--- src/rtl/dual_sync_ram16_pkg.sv ---
// Shared constants and types for the 16x8 simple dual-port synchronous RAM.
package dual_sync_ram16_pkg;

    localparam int DEPTH = 16;
    localparam int WIDTH = 8;
    localparam int ADDR  = 4;

    typedef logic [WIDTH-1:0] word_t;
    typedef logic [ADDR-1:0]  addr_t;

endpackage : dual_sync_ram16_pkg

--- src/rtl/dual_sync_ram16_array.sv ---
// Storage array for dual_sync_ram16: synchronous clear of every word, one
// write port, and an asynchronous look-up of the addressed word that the
// top level registers.
module dual_sync_ram16_array
    import dual_sync_ram16_pkg::*;
#(
    parameter int depth = DEPTH,
    parameter int width = WIDTH,
    parameter int addr  = ADDR
) (
    input  logic             clk,
    input  logic             rst,
    input  logic             wr,
    input  logic [addr-1:0]  wraddr,
    input  logic [width-1:0] din,
    input  logic [addr-1:0]  rdaddr,
    output logic [width-1:0] rd_word
);

    logic [width-1:0] mem_r [depth];

    // Clear every word on reset; otherwise store din at wraddr when wr is high.
    always_ff @(posedge clk) begin
        if (rst) begin
            for (int i = 0; i < depth; i++) begin
                mem_r[i] <= {width{1'b0}};
            end
        end else if (wr) begin
            mem_r[wraddr] <= din;
        end else begin
            mem_r[wraddr] <= mem_r[wraddr];
        end
    end

    // Stored word at the read address; this is the pre-write (old) contents.
    assign rd_word = mem_r[rdaddr];

endmodule : dual_sync_ram16_array

--- src/rtl/dual_sync_ram16.sv ---
// dual_sync_ram16: 16 x 8 simple dual-port synchronous RAM, one clock,
// synchronous active-high reset, registered read data.
// Same-address read-during-write is read-first by default; defining
// DUAL_SYNC_RAM16_WR_BYPASS_EN makes it write-first (dout takes din).
module dual_sync_ram16
    import dual_sync_ram16_pkg::*;
#(
    parameter int depth = DEPTH,
    parameter int width = WIDTH,
    parameter int addr  = ADDR
) (
    input  logic             clk,
    input  logic             rst,
    input  logic             wr,
    input  logic             rd,
    input  logic [addr-1:0]  rdaddr,
    input  logic [addr-1:0]  wraddr,
    input  logic [width-1:0] din,
    output logic [width-1:0] dout
);

    logic [width-1:0] mem_word_s;
    logic [width-1:0] rd_data_s;
    logic [width-1:0] dout_r;

    dual_sync_ram16_array #(
        .depth (depth),
        .width (width),
        .addr  (addr)
    ) u_array (
        .clk     (clk),
        .rst     (rst),
        .wr      (wr),
        .wraddr  (wraddr),
        .din     (din),
        .rdaddr  (rdaddr),
        .rd_word (mem_word_s)
    );

`ifdef DUAL_SYNC_RAM16_WR_BYPASS_EN
    // Write-first collision handling: forward din when reading the word being written.
    always_comb begin
        rd_data_s = mem_word_s;
        if (wr && (rdaddr == wraddr)) begin
            rd_data_s = din;
        end else begin
            rd_data_s = mem_word_s;
        end
    end
`else
    // Read-first collision handling: always return the stored (old) word.
    always_comb begin
        rd_data_s = mem_word_s;
    end
`endif

    // Read register: cleared on reset, loaded on rd, held otherwise.
    always_ff @(posedge clk) begin
        if (rst) begin
            dout_r <= {width{1'b0}};
        end else if (rd) begin
            dout_r <= rd_data_s;
        end else begin
            dout_r <= dout_r;
        end
    end

    assign dout = dout_r;

endmodule : dual_sync_ram16

--- config.mk ---
export PLATFORM = ihp-sg13g2
export DESIGN_NAME = dual_sync_ram16
export DESIGN_NICKNAME = d
export VERILOG_FILES = /design/src/rtl/dual_sync_ram16_pkg.sv /design/src/rtl/dual_sync_ram16_array.sv /design/src/rtl/dual_sync_ram16.sv
export SDC_FILE = /design/constraint.sdc
export NUM_CORES = 1
export LEC_CHECK = 0
export BUFFER_PORTS_ARGS = -buffer_cell sg13g2_buf_2
export CAP_MARGIN = 20
export CELL_PAD_IN_SITES_DETAIL_PLACEMENT = 0
export CELL_PAD_IN_SITES_GLOBAL_PLACEMENT = 1
export CORE_UTILIZATION = 52
export CTS_CLUSTER_DIAMETER = 200
export CTS_CLUSTER_SIZE = 6
export DETAILED_ROUTE_END_ITERATION = 6
export GPL_TIMING_DRIVEN = 0
export HOLD_SLACK_MARGIN = 0.05
export PLACE_DENSITY = 0.92
export SLEW_MARGIN = 10
export SYNTH_ARGS = -nofsm -noshare
export SYNTH_HDL_FRONTEND = slang
export SYNTH_HIERARCHICAL = 1
export SYNTH_SLANG_ARGS = --single-unit
--- constraint.sdc ---
create_clock -name clk -period 0.9 [get_ports clk]
set_input_delay 0 -clock clk [delete_from_list [all_inputs] [get_ports clk]]
set_output_delay 0 -clock clk [all_outputs]
set_load 0.02 [all_outputs]
==> results of run 1 <==
==> placed cells by master, fill, tap and decap left out, types with 3 or more instances in the layout <==
master         instances
tiehi                136
a21oi_1                8
mux4_1                32
nand2_1               15
buf_4                 23
dfrbpq_1             134
buf_2                 35
nor4_2                 5
nor2b_1              130
inv_1                  8
buf_16                16
buf_8                 38
nor3_2                 8
a22oi_1               16
or4_1                  3
dlygate4sd3_1         13
mux2_1               128
nand2b_1              10
buf_1                 49
==> through the flow <==
stage                     power [mW]  utilization, %  instances  hold slack [ns]  cell area, sq um
after floorplan                8.888               -        698          0.05272             13860
after global placement         9.043           57.54        713           0.2012             14000
after detailed placement       9.102           58.50        745           0.1369             14230
after CTS                      16.64           65.88        815           0.1090             16020
after global routing           17.05           66.06        817           0.1091             16070
final                          16.64           66.06        817           0.1302             16070
==> repair_timing <==
action / CTS / global route
gates cloned: 0 / 0
setup endpoints to repair: 59 / 19
setup buffers: 0 / 2
resized for setup: 15 / 11
pin swaps: 0 / 1
hold endpoints to repair: 60 / 0
hold buffers: 13 / 0
==> flip-flops by register name, indices dropped and copies added (netlist names) <==
signal and flops:
u_array/mem_r 128, dout 8
==> power by group through the flow <==
| stage | clock network, mW | logic, mW | registers [mW] |
|---|---|---|---|
| finish | 7.54 | 0.783 | 8.31 |
| global route | 7.90 | 0.842 | 8.31 |
| CTS | 7.57 | 0.769 | 8.31 |
| detailed placement | 0 | 0.728 | 8.37 |
| global placement | 0 | 0.671 | 8.37 |
| floorplan | 0 | 0.521 | 8.37 |
==> worst max-delay path, stage by stage, from the launching register on <==
cell and delay, ns:
dfrbpq_1 0.18, mux4_1 0.22, a22oi_1 0.11, nand2_1 0.10, nand2_1 0.06, a21oi_1 0.06
==> per-layer routing <==
metal,vias up,GRT usage (%)
Metal1,2468,-
Metal2,2292,24.10
Metal3,120,15.79
Metal4,0,0
Metal5,-,0
==> final cells by class <==
type,instances,area share (%)
buffer,63,4.302
clock buffer,49,9.360
clock inverter,8,0.2710
inverter,1,0.04516
multi-input combinational,362,34.38
sequential,136,41.48
tie,136,6.142
timing repair buffer,62,4.019
==> logic make-up after synthesis <==
kind of cell / synth area share [%]
flip-flops: 51.69
multiplexers: 27.48
AO/OA/AOI/OAI: 1.910
AND/OR/NAND/NOR: 13.42
buffers and inverters: 5.392
other: 0.1126
==> final timing paths <==
check | from | cells after the start | to | slack, ns
min | wraddr[2] | 5 | u_array/mem_r[7][4] | 0.13
min reg2reg | dout[5] | 2 | dout[5] | 0.30
max reg2reg | u_array/mem_r[6][3] | 5 | dout[3] | 0.03
max | u_array/mem_r[6][3] | 5 | dout[3] | 0.03
==> flow_summary.yaml, run 1 <==
pwr:
  p_comb_share_pct: 4.7
  power_density_nw_per_um2: 1035
  p_sw_mw: 2.684
  p_int_mw: 13.95
  power_frac_clock_pct: 45.3
  p_leak_nw: 631.8
  ir_drop_v: 0.008779
  power_frac_seq_pct: 50.0
  swShare_pct: 16.13
finish:
  drive_above_1_share_pct: 16.03
  fin_nets: 831
  multiInputGateArea_sq_um: 5525
  n_antenna_cell: 0
  fill_cells: 1109
  regArea_sq_um: 6666
  area_delta_synth_final_pct: 24.68
drt:
  wl_metal4_microns: 1122
  drtIter0Drc: 228
  wl_metal2_microns: 13140
  wl_metal3_microns: 11690
  totalWireLength_microns: 25950
  drtAntennaViolNets: 0
  drt_first_pass_iters: 4
  vias_per_cell: 5.973
  top_layer: "Metal4"
  drc: 0
  avgRoutedWirePerCell_microns: 31.76
  vias: 4880
die:
  placementRows: 41
  die_h_microns: 192.4
  nWellTaps: 0
  start_util_pct: 52.99
  pin_count: 28
  die_w_microns: 192.4
  die_area_sq_um: 37030
  fp.coreArea_sq_um: 24330
grt:
  antenna_found_initial: 0
  grt_pass1_wl_microns: 39330
  grt_overflow: 0
  grt_pass1_vias: 5328
  grt_max_degree: 17
  track_usage_pct: 9.768
synthesis:
  ys_seq_area_share_pct: 51.69
  yosys.area.top_type: "dfrbpq_1"
  synth_area_sq_um: 12890
  synth-seq-cells: 136
  synth.distinct_cells: 22
  synth_common_cells: "dfrbpq_1 (136), nor2b_1 (130), mux2_1 (128)"
  synth_top_area_share_pct: 51.69
  synth_area_leaders: "dfrbpq_1 (52%), mux2_1 (18%), mux4_1 (9.5%), nor2b_1 (9.2%), buf_4 (2.1%)"
  syn-instance-count: 564
  synthMostInstantiatedCell: "dfrbpq_1"
  ys_warn_count: 4
  syn_avg_cell_area_sq_um: 22.85
  synth-main-ff-cell: "dfrbpq_1"
clocking:
  cts_htree_levels: 5
  insertion_delay_ns: 0.37
  numClockSinks: 136
  tritoncts: "done"
  cts.path.max_buffers: 3
  clkTransAtPathRegs_ns: 0.02
  cts_buffers: 49
  cts_root_buffer: "buf_8"
outcome:
  failed_checks: "fanout limit"
  status: "complete, but fails checks"
timing:
  finalCritPeriodShare_pct: 96.42
  fmax_mhz: 1152
  drv_slew: 0
  finalSetupTns_ns: 0
  drv_fanout: 1
  rsz0062_at_grt: "yes"
  fin_ws_ns: 0.03221
  worst_pin_slew_ns: 0.4110
  period_needed_ns: 0.8678
  setup_viol: 0
  relSlewSlack_pct: 83.61
  finClkSkew_ns: 0.01344
  finalHoldViolCount: 0
worst_hold_path:
  min_path_type: "in2reg"
flow_run:
  max_cap_violations: 0
placed_design:
  portBuffers: 15
  preCtsSetupSlack_ns: -0.6070
  place_hpwl_microns: 18960
  gp_congestion: 0.4566
setup_path:
  critPathLaunchType: "flop"
  critPathArrivalTime_ns: 1.11
  cp_data_required_time_ns: 1.14
  crit_path_max_fanout: 2
  worst-setup-path-type: "reg2reg"
  end_kind: "flop"
No activity file was read; power rests on OpenSTA's default activity.
==> run 2, diff against run 1 <==
--- a/config.mk
+++ b/config.mk
@@ -9,13 +9,13 @@
 export CAP_MARGIN = 20
 export CELL_PAD_IN_SITES_DETAIL_PLACEMENT = 0
 export CELL_PAD_IN_SITES_GLOBAL_PLACEMENT = 1
-export CORE_UTILIZATION = 52
+export CORE_UTILIZATION = 56
 export CTS_CLUSTER_DIAMETER = 200
 export CTS_CLUSTER_SIZE = 6
 export DETAILED_ROUTE_END_ITERATION = 6
 export GPL_TIMING_DRIVEN = 0
 export HOLD_SLACK_MARGIN = 0.05
-export PLACE_DENSITY = 0.92
+export PLACE_DENSITY = 0.95
 export SLEW_MARGIN = 10
 export SYNTH_ARGS = -nofsm -noshare
 export SYNTH_HDL_FRONTEND = slang
==> constraint.sdc (replaced) <==
create_clock -name clk -period 1.05 [get_ports clk]
set_input_delay 0 -clock clk [delete_from_list [all_inputs] [get_ports clk]]
set_output_delay 0 -clock clk [all_outputs]
set_load 0.02 [all_outputs]
==> run 2 against run 1 <==
  * The flow still finishes with violations (fanout limit)
  * Routed wire length is 2.8% lower
  * Cell count fell by 0.24%
  * Register-to-register slack improved by 0.07 ns
  * Critical path type is now in2reg
  * Largest power group unchanged
==> flow_summary.yaml, run 2 (same netlist as run 1, synthesis figures left out) <==
clocking:
  cts_root_buffer: "buf_8"
  cts_htree_levels: 5
  clkTransAtPathRegs_ns: 0.02
  tritoncts: "done"
  cts.path.max_buffers: 3
  cts_buffers: 49
  numClockSinks: 136
  postCtsSetupRepairBufs: 0
  insertion_delay_ns: 0.37
pwr:
  p_leak_nw: 520.0
  power_mw: 14.19
  ir_drop_v: 0.006024
  power_density_nw_per_um2: 886.5
die:
  fp.coreArea_sq_um: 22290
  die_w_microns: 186.7
  pin_count: 28
  placementRows: 39
  start_util_pct: 57.83
  nWellTaps: 0
  die_area_sq_um: 34860
  die_h_microns: 186.7
finish:
  drive_above_1_share_pct: 13.74
  final_util_pct: 71.79
  fin_nets: 829
  area_delta_synth_final_pct: 24.14
  regMostFlops: "u_array/mem_r"
  layout_common_cells: "dfrbpq_1 (136), tiehi (136), nor2b_1 (130)"
  n_antenna_cell: 0
  largest_reg_flops: 128
grt:
  grt_pass1_vias: 5138
  grt_pass1_wl_microns: 37920
  track_usage_pct: 9.990
  antenna_found_initial: 0
  grt_max_degree: 17
  grt_overflow: 0
drt:
  drt_first_pass_iters: 4
  drtIter0Drc: 258
  drc: 0
  wl_metal4_microns: 1363
  vias_per_cell: 6.005
  drtAntennaViolNets: 0
  wl_metal2_microns: 13070
  wl_metal3_microns: 10760
  totalWireLength_microns: 25230
  vias: 4894
  avgRoutedWirePerCell_microns: 30.95
timing:
  drv_fanout: 1
  drv_slew: 0
  setup_viol: 0
  finClkSkew_ns: 0.006079
  worst_pin_slew_ns: 0.4184
  finalSetupTns_ns: 0
  fmax_mhz: 995.0
  relSlewSlack_pct: 83.32
  period_needed_ns: 1.005
  rsz0062_at_grt: "no"
  finalHoldViolCount: 0
  fin_ws_ns: 0.04495
  finalCritPeriodShare_pct: 95.72
setup_path:
  worst-setup-path-type: "in2reg"
  crit_path_max_fanout: 8
  critPathLaunchType: "input port"
  end_kind: "flop"
  cp_data_required_time_ns: 1.29
  critPathArrivalTime_ns: 1.24
outcome:
  failed_checks: "fanout limit"
  status: "complete, but fails checks"
placed_design:
  place_hpwl_microns: 18590
  gp_congestion: 0.4641
  preCtsSetupSlack_ns: -0.5068
  portBuffers: 15
flow_run:
  max_cap_violations: 0
worst_hold_path:
  min_path_type: "in2reg"
## run 2: changes by cell type in the layout (fill, tap and decap cells not counted)
| cell | change |
|---|---|
| buf_1 | +13 |
| buf_2 | -12 |
| buf_4 | -3 |
| dfrbpq_1 | +2 |
| dfrbpq_2 | -2 |
| nand2_1 | +2 |
| nand2_2 | -2 |
## run 2: stage by stage
step | cells | cell area, sq um | hold slack [ns]
finish | 815 | 16000 | 0.1229
global route | 815 | 16000 | 0.1101
CTS | 814 | 15990 | 0.1162
detailed placement | 744 | 14220 | 0.1277
global placement | 713 | 14000 | 0.1960
floorplan | 698 | 13860 | 0.05272
## run 2: final cells by class
| type | instances | area (sq um) |
|---|---|---|
| multi-input cells | 362 | 5518 |
| inverters | 1 | 7.258 |
| plain buffers | 63 | 687.7 |
| clock buffers | 49 | 1504 |
| repair buffers | 60 | 591.5 |
| flip-flops and latches | 136 | 6662 |
| clock inverters | 8 | 43.55 |
| fillers | 893 | 6289 |
| tie cells | 136 | 987.0 |
## run 2: power breakdown
part           switching [mW]  total (mW)  internal [mW]
combinational           0.341       0.656          0.315
sequential             0.0206        7.12           7.10
clock                    1.87        6.40           4.53
total                    2.23        14.2           11.9
## run 2: worst paths after layout
check	cells past startpoint	start	slack, ns	end
worst max-delay path	8	rdaddr[2]	0.04	dout[7]
worst min-delay path	3	rst	0.12	dout[3]
worst max register to register	5	u_array/mem_r[7][2]	0.10	dout[2]
worst min register to register	2	dout[3]	0.30	dout[3]
## run 2: per-layer routing
layer   share of wire (%)  global-route usage, %
Metal5               0.13                      0
Metal4                5.4                0.09011
Metal3                 43                  15.30
Metal2                 52                  25.66
## run 2: worst max-delay path: stages
cell and delay (ns):
buf_2 0.13, buf_4 0.15, buf_2 0.24, mux4_1 0.33, a22oi_1 0.11, nand2_1 0.14, nand2_1 0.07, a21oi_1 0.06
## run 2: repair_timing
item,4_1_cts,5_1_grt
hold endpoints to repair,72,0
hold buffers,13,0
pin swaps,0,0
resized for setup,2,2
setup endpoints to repair,7,1
==> run 3, diff against run 2 <==
--- a/config.mk
+++ b/config.mk
@@ -6,7 +6,7 @@
 export NUM_CORES = 1
 export LEC_CHECK = 0
 export BUFFER_PORTS_ARGS = -buffer_cell sg13g2_buf_2
-export CAP_MARGIN = 20
+export CAP_MARGIN = 10
 export CELL_PAD_IN_SITES_DETAIL_PLACEMENT = 0
 export CELL_PAD_IN_SITES_GLOBAL_PLACEMENT = 1
 export CORE_UTILIZATION = 56
@@ -15,6 +15,7 @@
 export DETAILED_ROUTE_END_ITERATION = 6
 export GPL_TIMING_DRIVEN = 0
 export HOLD_SLACK_MARGIN = 0.05
+export MAX_ROUTING_LAYER = Metal4
 export PLACE_DENSITY = 0.95
 export SLEW_MARGIN = 10
 export SYNTH_ARGS = -nofsm -noshare
==> run 3 against run 2 <==
  * The run still ends with fanout limit unresolved
  * Combinational power barely moved
  * Clock skew rose by 0.011 ns
  * Via count rose by 0.31%
  * Cell area did not move
  * Worst hold slack got worse by 0.0035 ns
  * Critical path type unchanged
  * Critical endpoint unchanged
==> flow_summary.yaml, run 3 (same netlist as run 1, synthesis figures left out) <==
finish:
  fill_cells: 893
  regArea_sq_um: 6662
  layout_common_cells: "dfrbpq_1 (136), tiehi (136), nor2b_1 (130)"
  fin_nets: 829
  final_cells: 815
  regMostFlops: "u_array/mem_r"
  multiInputGateArea_sq_um: 5518
  largest_reg_flops: 128
  n_antenna_cell: 0
  area_delta_synth_final_pct: 24.14
  drive_above_1_share_pct: 13.74
setup_path:
  cp_slowest_cell: "mux4_1"
  crit_chain: "buf_2, buf_4, buf_2, mux4_1, a22oi_1, nand2_1, nand2_1, a21oi_1"
  critPathLaunchType: "input port"
  critPathArrivalTime_ns: 1.26
  slowest_delay_ns: 0.34
  end_kind: "flop"
  crit_path_max_fanout: 8
  cp.depth: 8
  worst-setup-path-type: "in2reg"
  crit_family: "buffers and inverters"
  crit_buf_inv: 3
  rr_worst_depth: 5
  cp_data_required_time_ns: 1.29
worst_hold_path:
  min_path_type: "in2reg"
  hold_depth: 3
drt:
  wl_metal4_microns: 1059
  wl_metal3_microns: 10800
  wl_metal2_microns: 13460
  drt_first_pass_iters: 4
  avgRoutedWirePerCell_microns: 31.06
  vias: 4909
  drc: 0
  top_layer: "Metal4"
  totalWireLength_microns: 25310
  vias_per_cell: 6.023
  drtAntennaViolNets: 0
  drtIter0Drc: 300
placed_design:
  place_hpwl_microns: 18590
  gp_congestion: 0.5709
  portBuffers: 15
  dp_cells: 744
clocking:
  cts_buffers: 49
  cts_htree_levels: 5
  numClockSinks: 136
  tritoncts: "done"
  cts.path.max_buffers: 3
  cts_root_buffer: "buf_8"
  insertion_delay_ns: 0.37
  clkTransAtPathRegs_ns: 0.02
timing:
  finClkSkew_ns: 0.01713
  finalHoldViolCount: 0
  worst_pin_slew_ns: 0.4088
  drv_fanout: 1
  period_needed_ns: 1.018
  fmax_mhz: 982.5
  relSlewSlack_pct: 83.70
  drv_slew: 0
  setup_viol: 0
  rsz0062_at_grt: "no"
  finalCritPeriodShare_pct: 96.94
die:
  die_w_microns: 186.7
  start_util_pct: 57.83
  pin_count: 28
  fp.coreArea_sq_um: 22290
  die_area_sq_um: 34860
  nWellTaps: 0
  die_h_microns: 186.7
  placementRows: 39
grt:
  grt_pass1_vias: 5176
  antenna_found_initial: 0
  grt_overflow: 0
  grt_max_degree: 17
  track_usage_pct: 13.81
  grt_pass1_wl_microns: 38030
outcome:
  failed_checks: "fanout limit"
  status: "complete, but fails checks"
flow_run:
  max_cap_violations: 0
pwr:
  p_leak_nw: 520.0
  ir_drop_v: 0.006053
  power_mw: 14.19
  power_density_nw_per_um2: 887.1
==> run 3: cell counts in the layout (fill, tap and decap cells not counted) <==
No cell type changed its count.
==> run 3: power by group <==
| group | total (mW) | switching (mW) | internal [mW] |
|---|---|---|---|
| sequential | 7.12 | 0.0208 | 7.10 |
| clock | 6.41 | 1.88 | 4.53 |
| combinational | 0.658 | 0.344 | 0.315 |
| total | 14.2 | 2.24 | 12.0 |
==> run 3: layer usage <==
layer,up-vias,global-route usage [%]
Metal5,-,-
Metal4,0,0.09011
Metal3,136,15.26
Metal1,2467,-
Metal2,2306,25.67
==> run 3: worst paths after layout <==
| path | from | endpoint | slack, ns |
|---|---|---|---|
| setup / recovery | rdaddr[2] | dout[7] | 0.03 |
| hold / removal | rst | dout[3] | 0.12 |
| setup reg to reg | u_array/mem_r[7][2] | dout[2] | 0.07 |
| hold reg to reg | dout[3] | dout[3] | 0.30 |
==> run 3: final cells by class <==
cell class	count	area share, %
plain buffers	63	4.298
clock buffers	49	9.400
clock inverters	8	0.2721
inverters	1	0.04536
multi-input cells	362	34.48
flip-flops and latches	136	41.64
tie cells	136	6.168
repair buffers	60	3.697
==> run 3: timing repair <==
action                     in CTS  in global routing
setup endpoints to repair       7                  1
pin swaps                       0                  0
hold buffers                   13                  0
hold endpoints to repair       72                  0
setup buffers                   0                  0
cloned                          0                  0
gates resized for setup         2                  2
==> run 3: worst min-delay path, delay by kind of cell <==
family / cells / cell delay [ns]
compound gates: 1 / 0.03
buf+inv: 2 / 0.43
==> run 3: per-stage QoR <==
step,worst slack (ns),setup TNS [ns],cell area (sq um),util (%),hold WS [ns]
after floorplan,0.1825,0,13860,-,0.05272
after global placement,-0.1264,-0.5077,14000,62.80,0.1960
after detailed placement,-0.5068,-20.50,14220,63.81,0.1277
after CTS,0.01606,0,15990,71.72,0.1162
after global routing,0.008694,0,16000,71.79,0.1016
final,0.03214,0,16000,71.79,0.1194
